**src/rtl/reloj_pkg.sv**
```systemverilog
// reloj_pkg: shared widths, digit limits, load_Data field layout and the
// load FSM state type for the BCD time-of-day clock.
`timescale 1ns/1ps
package reloj_pkg;

  // Digit widths
  localparam int HR_D_W = 2;
  localparam int DIG_W  = 4;
  localparam int DEC_W  = 3;

  // Per-digit limits
  localparam int SEG_D_MAX = 5;
  localparam int MIN_D_MAX = 5;
  localparam int UNID_MAX  = 9;

  // load_Data = {hr_D[1:0], hr_U[3:0], min_D[2:0], min_U[3:0], seg_D[2:0], seg_U[3:0]}
  localparam int LOAD_W    = 20;
  localparam int SEG_U_OFS = 0;
  localparam int SEG_D_OFS = 4;
  localparam int MIN_U_OFS = 7;
  localparam int MIN_D_OFS = 11;
  localparam int HR_U_OFS  = 14;
  localparam int HR_D_OFS  = 18;

  typedef enum logic [1:0] {
    IDLE        = 2'd0,
    VALIDA      = 2'd1,
    ESPERA_BAJA = 2'd2
  } carga_est_t;

  // True when every field of a packed time is a legal BCD digit and the
  // hour does not exceed hr_max.
  function automatic logic hora_bcd_valida(input logic [LOAD_W-1:0] d,
                                           input int hr_max);
    logic [HR_D_W-1:0] hr_d;
    logic [DIG_W-1:0]  hr_u;
    logic [DEC_W-1:0]  min_d;
    logic [DIG_W-1:0]  min_u;
    logic [DEC_W-1:0]  seg_d;
    logic [DIG_W-1:0]  seg_u;
    int                horas;
    hr_d  = d[HR_D_OFS  +: HR_D_W];
    hr_u  = d[HR_U_OFS  +: DIG_W];
    min_d = d[MIN_D_OFS +: DEC_W];
    min_u = d[MIN_U_OFS +: DIG_W];
    seg_d = d[SEG_D_OFS +: DEC_W];
    seg_u = d[SEG_U_OFS +: DIG_W];
    horas = int'(hr_d) * 32'sd10 + int'(hr_u);
    return (hr_u  <= DIG_W'(UNID_MAX))  &&
           (min_u <= DIG_W'(UNID_MAX))  &&
           (seg_u <= DIG_W'(UNID_MAX))  &&
           (min_d <= DEC_W'(MIN_D_MAX)) &&
           (seg_d <= DEC_W'(SEG_D_MAX)) &&
           (horas <= hr_max);
  endfunction

endpackage

```
**src/rtl/digito_bcd_mod.sv**
```systemverilog
// digito_bcd_mod: one modulo-(MAX+1) decimal digit with synchronous load.
// carry is high in the cycle the digit rolls MAX -> 0.
`timescale 1ns/1ps
module digito_bcd_mod #(
  parameter int W   = 4,
  parameter int MAX = 9
) (
  input  logic         clk_Entrada,
  input  logic         rst,
  input  logic         inc,
  input  logic         load,
  input  logic [W-1:0] load_val,
  output logic [W-1:0] dig,
  output logic         carry
);

  logic [W-1:0] dig_r;
  logic         en_tope_s;

  assign en_tope_s = (dig_r == W'(MAX));
  assign carry     = inc & en_tope_s;
  assign dig       = dig_r;

  // Digit register: load wins over increment, increment wraps MAX -> 0
  always_ff @(posedge clk_Entrada or posedge rst) begin
    if (rst) begin
      dig_r <= '0;
    end else if (load) begin
      dig_r <= load_val;
    end else if (inc) begin
      dig_r <= en_tope_s ? '0 : dig_r + W'(1);
    end else begin
      dig_r <= dig_r;
    end
  end

endmodule

```
**src/rtl/reloj_bcd_hms.sv**
```systemverilog
// reloj_bcd_hms: 24-hour HH:MM:SS clock in packed BCD, advanced by rising
// edges of the 1 Hz divider output, with a validated time-set handshake.
// Optional alarm comparator enabled by defining RELOJ_ALARMA_EN.
`timescale 1ns/1ps
module reloj_bcd_hms
  import reloj_pkg::*;
#(
  parameter int TICKS_POR_SEG = 1,
  parameter int HR_MAX        = 23
) (
  input  logic              clk_Entrada,
  input  logic              rst,
  input  logic              tick_In,
  input  logic              en,
  input  logic              load_Req,
  input  logic [LOAD_W-1:0] load_Data,
  output logic              load_Ack,
  output logic              load_Err,
  output logic [HR_D_W-1:0] hr_D,
  output logic [DIG_W-1:0]  hr_U,
  output logic [DEC_W-1:0]  min_D,
  output logic [DIG_W-1:0]  min_U,
  output logic [DEC_W-1:0]  seg_D,
  output logic [DIG_W-1:0]  seg_U,
  output logic              seg_Pulso,
`ifdef RELOJ_ALARMA_EN
  input  logic              alarma_Set,
  input  logic [LOAD_W-1:0] alarma_Data,
  output logic              alarma_Pulso,
`endif
  output logic              dia_Pulso
);

  // Edge detect and prescaler
  logic       tick_q_r;
  logic [7:0] presc_r;
  logic       flanco_s;
  logic       cuenta_s;
  logic       fin_presc_s;
  logic       avance_s;

  // Load handshake
  carga_est_t        est_r;
  carga_est_t        est_nxt_s;
  logic [LOAD_W-1:0] dato_r;
  logic              valida_s;
  logic              carga_wr_s;
  logic              ack_s;
  logic              err_s;

  // Registered pulses
  logic load_ack_r;
  logic load_err_r;
  logic seg_pulso_r;
  logic dia_pulso_r;

  // Digit chain
  logic [HR_D_W-1:0] hr_d_s;
  logic [DIG_W-1:0]  hr_u_s;
  logic [DEC_W-1:0]  min_d_s;
  logic [DIG_W-1:0]  min_u_s;
  logic [DEC_W-1:0]  seg_d_s;
  logic [DIG_W-1:0]  seg_u_s;
  logic c_su_s, c_sd_s, c_mu_s, c_md_s, c_hu_s, c_hd_s;
  logic hora_tope_s;
  logic vuelta_hr_s;
  logic carga_hr_s;

  assign flanco_s    = tick_In & ~tick_q_r;
  assign cuenta_s    = flanco_s & en;
  assign fin_presc_s = (presc_r == 8'(TICKS_POR_SEG - 1));
  // A valid load in the same cycle swallows the advance.
  assign avance_s    = cuenta_s & fin_presc_s & ~carga_wr_s;
  assign valida_s    = hora_bcd_valida(dato_r, HR_MAX);

  // Tick edge register: always tracks tick_In so en=0 never creates a late edge
  always_ff @(posedge clk_Entrada or posedge rst) begin
    if (rst) begin
      tick_q_r <= 1'b0;
    end else begin
      tick_q_r <= tick_In;
    end
  end

  // Prescaler: counts enabled edges, cleared by a valid load
  always_ff @(posedge clk_Entrada or posedge rst) begin
    if (rst) begin
      presc_r <= 8'd0;
    end else if (carga_wr_s) begin
      presc_r <= 8'd0;
    end else if (cuenta_s) begin
      presc_r <= fin_presc_s ? 8'd0 : presc_r + 8'd1;
    end else begin
      presc_r <= presc_r;
    end
  end

  // Load FSM state register
  always_ff @(posedge clk_Entrada or posedge rst) begin
    if (rst) begin
      est_r <= IDLE;
    end else begin
      est_r <= est_nxt_s;
    end
  end

  // Load FSM next state: a held request is consumed once, then must drop
  always_comb begin
    est_nxt_s = est_r;
    case (est_r)
      IDLE: begin
        if (load_Req) begin
          est_nxt_s = VALIDA;
        end else begin
          est_nxt_s = IDLE;
        end
      end
      VALIDA: begin
        est_nxt_s = ESPERA_BAJA;
      end
      ESPERA_BAJA: begin
        if (!load_Req) begin
          est_nxt_s = IDLE;
        end else begin
          est_nxt_s = ESPERA_BAJA;
        end
      end
      default: begin
        est_nxt_s = IDLE;
      end
    endcase
  end

  // Load FSM outputs: the validation verdict is taken in VALIDA only
  always_comb begin
    carga_wr_s = 1'b0;
    ack_s      = 1'b0;
    err_s      = 1'b0;
    case (est_r)
      VALIDA: begin
        if (valida_s) begin
          carga_wr_s = 1'b1;
          ack_s      = 1'b1;
        end else begin
          err_s      = 1'b1;
        end
      end
      default: begin
        carga_wr_s = 1'b0;
        ack_s      = 1'b0;
        err_s      = 1'b0;
      end
    endcase
  end

  // Capture load_Data when a request is accepted in IDLE
  always_ff @(posedge clk_Entrada or posedge rst) begin
    if (rst) begin
      dato_r <= '0;
    end else if ((est_r == IDLE) && load_Req) begin
      dato_r <= load_Data;
    end else begin
      dato_r <= dato_r;
    end
  end

  // Output pulses, registered so they line up with the new digits
  always_ff @(posedge clk_Entrada or posedge rst) begin
    if (rst) begin
      load_ack_r  <= 1'b0;
      load_err_r  <= 1'b0;
      seg_pulso_r <= 1'b0;
      dia_pulso_r <= 1'b0;
    end else begin
      load_ack_r  <= ack_s;
      load_err_r  <= err_s;
      seg_pulso_r <= avance_s;
      dia_pulso_r <= vuelta_hr_s;
    end
  end

  // Hours wrap at HR_MAX; a tens overflow is treated the same way.
  assign hora_tope_s = (hr_d_s == HR_D_W'(HR_MAX / 10)) &&
                       (hr_u_s == DIG_W'(HR_MAX % 10));
  assign vuelta_hr_s = c_md_s & hora_tope_s;
  assign carga_hr_s  = carga_wr_s | vuelta_hr_s | c_hd_s;

  digito_bcd_mod #(.W(DIG_W), .MAX(UNID_MAX)) u_seg_u (
    .clk_Entrada (clk_Entrada), .rst (rst),
    .inc      (avance_s),
    .load     (carga_wr_s),
    .load_val (dato_r[SEG_U_OFS +: DIG_W]),
    .dig      (seg_u_s),
    .carry    (c_su_s)
  );

  digito_bcd_mod #(.W(DEC_W), .MAX(SEG_D_MAX)) u_seg_d (
    .clk_Entrada (clk_Entrada), .rst (rst),
    .inc      (c_su_s),
    .load     (carga_wr_s),
    .load_val (dato_r[SEG_D_OFS +: DEC_W]),
    .dig      (seg_d_s),
    .carry    (c_sd_s)
  );

  digito_bcd_mod #(.W(DIG_W), .MAX(UNID_MAX)) u_min_u (
    .clk_Entrada (clk_Entrada), .rst (rst),
    .inc      (c_sd_s),
    .load     (carga_wr_s),
    .load_val (dato_r[MIN_U_OFS +: DIG_W]),
    .dig      (min_u_s),
    .carry    (c_mu_s)
  );

  digito_bcd_mod #(.W(DEC_W), .MAX(MIN_D_MAX)) u_min_d (
    .clk_Entrada (clk_Entrada), .rst (rst),
    .inc      (c_mu_s),
    .load     (carga_wr_s),
    .load_val (dato_r[MIN_D_OFS +: DEC_W]),
    .dig      (min_d_s),
    .carry    (c_md_s)
  );

  digito_bcd_mod #(.W(DIG_W), .MAX(UNID_MAX)) u_hr_u (
    .clk_Entrada (clk_Entrada), .rst (rst),
    .inc      (c_md_s & ~vuelta_hr_s),
    .load     (carga_hr_s),
    .load_val (carga_wr_s ? dato_r[HR_U_OFS +: DIG_W] : DIG_W'(0)),
    .dig      (hr_u_s),
    .carry    (c_hu_s)
  );

  digito_bcd_mod #(.W(HR_D_W), .MAX(2)) u_hr_d (
    .clk_Entrada (clk_Entrada), .rst (rst),
    .inc      (c_hu_s),
    .load     (carga_hr_s),
    .load_val (carga_wr_s ? dato_r[HR_D_OFS +: HR_D_W] : HR_D_W'(0)),
    .dig      (hr_d_s),
    .carry    (c_hd_s)
  );

  assign hr_D      = hr_d_s;
  assign hr_U      = hr_u_s;
  assign min_D     = min_d_s;
  assign min_U     = min_u_s;
  assign seg_D     = seg_d_s;
  assign seg_U     = seg_u_s;
  assign load_Ack  = load_ack_r;
  assign load_Err  = load_err_r;
  assign seg_Pulso = seg_pulso_r;
  assign dia_Pulso = dia_pulso_r;

`ifdef RELOJ_ALARMA_EN
  logic [LOAD_W-1:0] alarma_r;
  logic [LOAD_W-1:0] hora_act_s;
  logic              alarma_ok_s;

  // Alarm register: all-ones at reset is out of range, so it never fires
  always_ff @(posedge clk_Entrada or posedge rst) begin
    if (rst) begin
      alarma_r <= '1;
    end else if (alarma_Set) begin
      alarma_r <= alarma_Data;
    end else begin
      alarma_r <= alarma_r;
    end
  end

  assign hora_act_s   = {hr_d_s, hr_u_s, min_d_s, min_u_s, seg_d_s, seg_u_s};
  assign alarma_ok_s  = hora_bcd_valida(alarma_r, HR_MAX);
  assign alarma_Pulso = seg_pulso_r & alarma_ok_s & (hora_act_s == alarma_r);
`endif

endmodule

```
**config.mk**
```make
export PLATFORM = ihp-sg13g2
export DESIGN_NAME = reloj_bcd_hms
export DESIGN_NICKNAME = d
export VERILOG_FILES = /design/src/rtl/reloj_pkg.sv /design/src/rtl/digito_bcd_mod.sv /design/src/rtl/reloj_bcd_hms.sv
export SDC_FILE = /design/constraint.sdc
export NUM_CORES = 1
export LEC_CHECK = 0
export BUFFER_PORTS_ARGS = -buffer_cell sg13g2_buf_2
export CAP_MARGIN = 40
export CORE_MARGIN = 25
export CORE_UTILIZATION = 57
export CTS_BUF_LIST = sg13g2_buf_8
export CTS_CLUSTER_SIZE = 6
export DETAILED_ROUTE_END_ITERATION = 8
export PLACE_DENSITY = 0.83
export SLEW_MARGIN = 20
export SYNTH_ARGS = -nofsm -noshare
export SYNTH_HDL_FRONTEND = slang
export SYNTH_SLANG_ARGS = --single-unit
```
**constraint.sdc**
```tcl
create_clock -name clk_Entrada -period 1.5 [get_ports clk_Entrada]
set_input_delay 0.075 -clock clk_Entrada [delete_from_list [all_inputs] [get_ports clk_Entrada]]
set_output_delay 0.075 -clock clk_Entrada [all_outputs]
set_load 0.005 [all_outputs]
```
Word-level counts from Yosys, hierarchy flattened. Index checks and enable logic that the tools add are counted.

Register bits: 55. Input bits: 25. Logic and storage cells: 101.

Add/sub/neg operators: 8. $mul: 1. Magnitude comparators: 6. Equal/unequal tests: 9. Multiplexer cells: 30. Bitwise gates (word level): 17. Reductions and logical operators: 16.

Operators with widths (number): $mux 4 (10); $mux 8 (3); $mux 3 (6); $reduce_bool 2->1 (7); $add 4x1->4 const B (3); $and 1x1->1 (12); $eq 4x4->1 const B (3); $le 4x4->1 const B (3); $mux 2 (5); $add 8x1->8 const B (1); $logic_not 8->1 (1); $add 6x4->7 (1); $le 7x5->1 const B (1); $logic_and 1x1->1 (7); $add 3x1->3 const B (2); $eq 3x3->1 const B (2); $le 3x3->1 const B (2); $pmux 2 s3 (1); $mul 2x3->5 const B (1); $mux 1 (5); $eq 2x2->1 const B (2); $eq 4x2->1 const B (1); $not 1->1 (3); $add 2x1->2 const B (1); other kinds (3) (4).

Longest topological paths before layout. Gate-level depths: netlist of the first run.

Depth after elaboration: 21. Gate-level depth with buffers: 7. Gate-level depth less buffers: 5.

By module. A second synthesis of the first run with hierarchy kept.

Cells, all modules: 259. Area, all modules: 4800.5 µm².

By module, submodules not included: reloj_bcd_hms (times used 1, cells an instance 125, area each 2750.6 µm², sequential area each 1714.6 µm²); digito_bcd_mod at u_hr_u ... (times used 3, cells an instance 27, area each 413.6 µm², sequential area each 196.0 µm²); digito_bcd_mod at u_min_d ... (times used 2, cells an instance 19, area each 302.9 µm², sequential area each 147.0 µm²); digito_bcd_mod at u_hr_d (times used 1, cells an instance 15, area each 203.1 µm², sequential area each 98.0 µm²).

Worst setup path before layout of the first run. Ideal clock, no wire load.

Path type: flip-flop to flip-flop. From: reg presc_r[5]. To: reg u_min_d.dig_r[1], in the netlist u_min_d.dig[1]. Setup time: 0.122 ns. Arrival time: 1.096 ns. Required time: 1.378 ns. Setup slack: 0.283 ns. Stages on the path, launching flop included: 6. Path buffers: 0. Period minus slack after synthesis: 1.217 ns. Path through: dfrbpq_1 > or4_1 > nor3_2 > nand4_1 > mux2_1 > mux2_1.

Cells in the longest elaborated chain, start to end: 7.

RTL lines: start, declared (RTL line reloj_bcd_hms.sv:36) `logic [7:0] presc_r;`; start signal, assigned (RTL line reloj_bcd_hms.sv:92) `presc_r <= fin_presc_s ? 8'd0 : presc_r + 8'd1;`; start signal, assigned (RTL line reloj_bcd_hms.sv:94) `presc_r <= presc_r;`; $logic_not 8->1 (RTL line reloj_bcd_hms.sv:71) `assign fin_presc_s = (presc_r == 8'(TICKS_POR_SEG - 1));`; $and 1x1->1 (2 in a row) (RTL line reloj_bcd_hms.sv:73) `assign avance_s = cuenta_s & fin_presc_s & ~carga_wr_s;`; $and 1x1->1 (3 in a row) (RTL line digito_bcd_mod.sv:21) `assign carry = inc & en_tope_s;`; $reduce_bool 2->1 (no line); end signal, assigned (RTL line digito_bcd_mod.sv:29) `dig_r <= load_val;`; end signal, assigned (RTL line digito_bcd_mod.sv:31) `dig_r <= en_tope_s ? '0 : dig_r + W'(1);`; end signal, assigned (RTL line digito_bcd_mod.sv:33) `dig_r <= dig_r;`; end, declared (RTL line digito_bcd_mod.sv:17) `logic [W-1:0] dig_r;`.

Every way passes these cells. A chain may end at the register's enable or synchronous reset.

Final worst setup path of the first run.
From: reg presc_r[1]. To: reg u_min_u.dig_r[3], in the netlist u_min_u.dig[3].

Cells in the longest elaborated chain, start to end: 6.

RTL lines (RTL line): $logic_not 8->1 (reloj_bcd_hms.sv:71); $and 1x1->1 (2 in a row) (reloj_bcd_hms.sv:73); $and 1x1->1 (2 in a row) (digito_bcd_mod.sv:21); $reduce_bool 2->1 (no line); end signal, assigned (digito_bcd_mod.sv:29); end signal, assigned (digito_bcd_mod.sv:31); end signal, assigned (digito_bcd_mod.sv:33); end, declared (digito_bcd_mod.sv:17).

Every way passes these cells.

==> results of run 1 <==
## final timing paths
path | startpoint | end | slack, ns | depth (start not counted)
worst max-delay path | presc_r[1] | u_min_u.dig[3] | 0.13 | 8
worst max register to register | presc_r[1] | u_min_u.dig[3] | 0.13 | 8
worst min register to register | dato_r[0] | u_seg_u.dig[0] | 0.29 | 2
worst min-delay path | load_Data[3] | dato_r[3] | 0.06 | 3
max in group asynchronous | rst | u_min_d.dig[2] | 0.81 | 4
min in group asynchronous | rst | u_seg_d.dig[0] | 0.15 | 2
## per-layer routing
layer | routed length (um) | global-route usage | vias up
Metal5 | 0 | 0 | -
Metal4 | 233 | 0 | 0
Metal3 | 3720 | 0.0909 | 64
Metal2 | 4930 | 0.168 | 942
Metal1 | - | - | 1115
## repair_timing
item,CTS,global route
endpoints found under the setup margin,0,4
resized for setup,0,0
setup buffers,0,2
hold buffers,1,0
hold endpoints to repair,1,0
## power by group
group | switching (mW) | internal [mW]
Clock | 0.329 | 0.443
Sequential | 0.355 | 2.85
Combinational | 0.687 | 0.787
Total | 1.37 | 4.08
## logic make-up (layout without fill, tap and decap cells)
kind of cell,count (synthesis),in the layout,synth area share
flops,55,55,0.552
simple gates,104,104,0.193
mux,31,31,0.115
xor+xnor,15,15,0.0446
compound gates,29,29,0.0576
buf+inv,26,111,0.0376
## flip-flops by register name (all words and copies together), names as in the netlist
register	flops
u_seg_u.dig	4
est_r	2
presc_r	8
u_min_u.dig	4
load_Ack	1
u_hr_u.dig	4
tick_q_r	1
u_min_d.dig	3
seg_Pulso	1
load_Err	1
u_hr_d.dig	2
dia_Pulso	1
dato_r	20
u_seg_d.dig	3
## final cells by class
| cell class | instances | area (sq um) |
|---|---|---|
| timing repair buffer | 87 | 757 |
| multi-input combinational | 179 | 2000 |
| inverter | 14 | 76.2 |
| clock inverter | 1 | 5.44 |
| sequential | 55 | 2690 |
| fill | 384 | 2570 |
| clock buffer | 9 | 212 |
## critical path, delay by kind of cell, from the launching register on
kind                   cells  cell delay [ns]
AO/OA/AOI/OAI              2             0.18
AND/OR/NAND/NOR            3             0.52
flip-flops                 1             0.21
buffers and inverters      3             0.32
## layout by cell type, fill, tap and decap left out, types with 2 or more instances in the layout
cell / synthesis / final
dfrbpq_1: 55 / 55
buf_2: 2 / 51
buf_1: 9 / 33
mux2_1: 31 / 31
nand2_1: 23 / 23
nor2_1: 21 / 21
o21ai_1: 18 / 18
inv_1: 14 / 15
nand3_1: 13 / 13
nand2b_1: 10 / 10
buf_8: 1 / 10
xor2_1: 9 / 9
nor2b_1: 8 / 8
nor4_1: 7 / 7
xnor2_1: 6 / 6
a22oi_1: 5 / 5
nand4_1: 5 / 5
nor3_1: 4 / 4
or4_1: 4 / 4
nand3b_1: 4 / 4
a21oi_1: 4 / 4
and2_1: 2 / 2
## metrics by stage
stage	hold WS [ns]	setup slack, ns	area (sq um)	util
2_1_floorplan	0.107	0.254	4880	-
3_3_place_gp	0.174	0.165	5480	0.659
3_5_place_dp	0.177	0.110	5480	0.659
4_1_cts	0.0525	0.0356	5720	0.687
5_1_grt	0.0487	0.0371	5750	0.691
6_report	0.0604	0.126	5750	0.691
==> flow_summary.ini, run 1 <==
[yosys]
synth_commonest_cells = dfrbpq_1, mux2_1, nand2_1
post-synth-top-count-cell = dfrbpq_1
synth-seq-cells = 55
syn-cell-area_sq_mm = 0.00488
synth_top_cell_by_area = dfrbpq_1
yosysSeqAreaShare = 0.552
synthDistinctLibCells = 27
avgSynthCellArea_sq_um = 18.8
syn_nets = 285
yosys_most_used_dff = dfrbpq_1
synth_cells = 260
synth_area_leaders = dfrbpq_1, mux2_1, nand2_1
ys.warnings.count = 1
synth_top_area_frac = 0.552

[timing]
rsz0062_at_grt = no
setup_viol = 0
skew_ns = 0.00218
period_minus_slack_ns = 1.37
min_period_over_period = 0.916
maxSlewHeadroom = 0.881
hold_viol_final = 0
worstMarginPinSlew_ns = 0.299
setup_tns_ns = 0
fanout_violations = 0
drv_slew = 0
fmax_mhz = 728

[detailed_routing]
viasPerCell = 6.15
drt_wl_total_um = 8890
drc = 0
dr.pass1.iters = 4
postRouteAntennaNets = 0
num_vias = 2121
routedWlPerCell_um = 25.8
drtIter0Drc = 171

[place]
place_inst = 332
gp_congestion = 0.497
io_buffer_count = 48
dp_hpwl_um = 6910

[floorplan]
start_util = 0.587
io_pins = 49
die_x_um = 143
dieArea_sq_mm = 0.0203
rows = 24
taps = 0
core_region_area_sq_mm = 0.00832
die_h_um = 143

[cts]
clk_pin_slew_worst_paths_ns = 0.03
clockBufferDepth = 2
cts.sinks = 55
cts_buffers = 9
cts-root-buf = buf_8
clk_latency_ns = 0.18
h-tree-depth = 3
cts_tree = done

[global_routing]
grt_pass1_vias = 2089
grt_remaining_overflow = 0
grt_pass1_wl_um = 13600
grt_max_degree = 9
antenna_found_initial = 0
track_usage = 0.0624

[worst_setup_path]
max_stage_delay_ns = 0.24
cp.required_ns = 1.54
crit_type = flop to flop
crit_path_end_kind = flop
crit_slowest_cell = or4_1
cp_cell_sequence = or4_1, nor3_2, buf_8, buf_4, buf_2, and4_1, o21ai_1, a22oi_1
path_max_fanout = 7
arrival_ns = 1.41
cp-start-kind = flop

[finish]
fin_nets = 371
num_antenna_cells = 0
drive_above_1_share = 0.186
stdcell_count = 345
area_growth_pct = 17.8

[hold_path]
hp-class = input pin to flop

[run_status]
status = finished, final reports clean

[pwr]
peakVddDrop_mv = 8.33
finalPower_mw = 5.45
leakage_nw = 197
p_per_area_mw_per_mm2 = 948

[run]
drv_cap = 0
Power figures use the tool's default switching activity.
==> run 2, diff against run 1 <==
Settings changed: CORE_UTILIZATION 57 to 56, CTS_BUF_LIST sg13g2_buf_8 to default, PLACE_DENSITY 0.83 to 0.81.
==> run 2 against run 1 <==
Against the previous run: first-iteration DRC count up 4.7%; clock power is 32% lower; sequential share of layout area increased by 0.40 points; count of clock-buffer cells in the layout unchanged; clock skew grew 0.0025 ns; critical path depth decreased by 2; combinational power about the same; worst hold slack got worse by 0.050 ns; register-to-register slack barely moved; sequential power barely moved; total power fell by 5.0%; fmax fell by 0.32%; critical endpoint is now u_hr_u.dig[1].
==> flow_summary.ini, run 2 (synthesis gave the netlist of run 1 again) <==
[run_status]
status = finished, final reports clean

[finish]
final_cell_mix = dfrbpq_1, buf_2, buf_1
final_common_cell = dfrbpq_1
reg.largest.list = dato_r: 20 flops, presc_r: 8 flops
area_growth_pct = 16.8
fin_nets = 373
num_antenna_cells = 0
largest-register = dato_r
drive_above_1_share = 0.179
largest_register_ffs = 20

[cts]
clockBufferDepth = 2
h-tree-depth = 3
clk_latency_ns = 0.24
cts_tree = done
cts_buffers = 9
cts.sinks = 55
clk_pin_slew_worst_paths_ns = 0.05
postCtsResizedCells = 0
cts-root-buf = buf_4

[floorplan]
io_pins = 49
rows = 24
start_util = 0.581
dieArea_sq_mm = 0.0205
die_h_um = 143
taps = 0
core_region_area_sq_mm = 0.00840
die_x_um = 143

[worst_setup_path]
crit_slowest_cell = dfrbpq_1
path_max_fanout = 8
cp.required_ns = 1.63
path_buf_inv = 1
r2r_start = u_seg_u.dig[2]
cpMostUsedCell = mux2_1
crit_start = u_seg_u.dig[2]
arrival_ns = 1.50
max_stage_delay_ns = 0.22
cp_cell_sequence = nand2b_2, nor4_1, buf_1, nand3_1, mux2_1, mux2_1
crit_path_end_kind = flop
cp-start-kind = flop
cp_top_family = simple AND/OR/NAND/NOR gates
crit_type = flop to flop

[timing]
skew_ns = 0.00470
finalWorstSetupSlack_ns = 0.122
fmax_mhz = 725
whs_ns = 0.0103
drv_slew = 0
rsz0062_at_grt = no
setup_viol = 0
worstMarginPinSlew_ns = 0.359
min_period_over_period = 0.919
setup_tns_ns = 0
period_minus_slack_ns = 1.38
fanout_violations = 0
hold_viol_final = 0
maxSlewHeadroom = 0.857

[detailed_routing]
drtIter0Drc = 179
drt_wl_total_um = 8910
num_vias = 2129
viasPerCell = 6.14
dr.pass1.iters = 4
drc = 0
routedWlPerCell_um = 25.7
postRouteAntennaNets = 0

[pwr]
leakage_nw = 203
p_per_area_mw_per_mm2 = 908
peakVddDrop_mv = 7.51
finalPower_mw = 5.18

[global_routing]
grt_pass1_wl_um = 14100
antenna_found_initial = 0
track_usage = 0.0627
grt_remaining_overflow = 0
grt_max_degree = 9
grt_pass1_vias = 2246

[place]
gp_congestion = 0.482
io_buffer_count = 48
dp_slack_ns = 0.122
dp_hpwl_um = 7000

[run]
drv_cap = 0

[hold_path]
hp-class = input pin to flop
hp-start = load_Data[3]
==> run 2: changes by cell type in the layout (fill, tap and decap cells not counted) <==
cell,previous run,this run
buf_8,10,0
buf_2,51,50
dlygate4sd3_1,1,5
buf_4,1,10
==> run 2: metal layers <==
layer,routed length (um),share of wire,vias up,global-route usage
Metal1,-,-,1117,-
Metal2,4800,0.54,964,0.161
Metal3,3900,0.44,46,0.0972
Metal4,212,0.024,2,0.000230
Metal5,3,0.00034,-,0
==> run 2: cell type report <==
cell class                      count  area [sq um]
Fill cell                         401          2710
Sequential cell                    55          2690
Inverter                           14          76.2
Multi-Input combinational cell    179          2000
Timing Repair Buffer               89           789
Clock buffer                        9           131
Clock inverter                      1          5.44
==> run 2: worst paths after layout <==
kind | depth (start not counted) | endpoint | slack [ns]
max reg2reg | 6 | u_hr_u.dig[1] | 0.12
min in group asynchronous | 2 | dato_r[7] | 0.17
max in group asynchronous | 4 | u_hr_u.dig[2] | 0.88
min reg2reg | 2 | u_seg_u.dig[0] | 0.30
max | 6 | u_hr_u.dig[1] | 0.12
min | 3 | dato_r[3] | 0.01
==> run 2: what timing repair did <==
item	CTS	global route
setup buffers	0	3
hold endpoints to repair	3	2
setup endpoints to repair	0	2
hold buffers	3	2
==> run 2: tightest hold or removal path: stages <==
cell and delay (ns):
buf_2 0.06, nand2_1 0.03, o21ai_1 0.05
==> run 2: stage by stage <==
stage	utilization	cells	instance area, sq um
final	0.678	347	5700
after global routing	0.678	347	5700
after CTS	0.671	342	5640
after detailed placement	0.649	329	5460
after global placement	0.649	329	5460
after floorplan	-	260	4880
==> run 2: report_power, final <==
group | switching, mW | internal, mW
Clock | 0.303 | 0.223
Sequential | 0.359 | 2.84
Combinational | 0.668 | 0.783
Total | 1.33 | 3.85
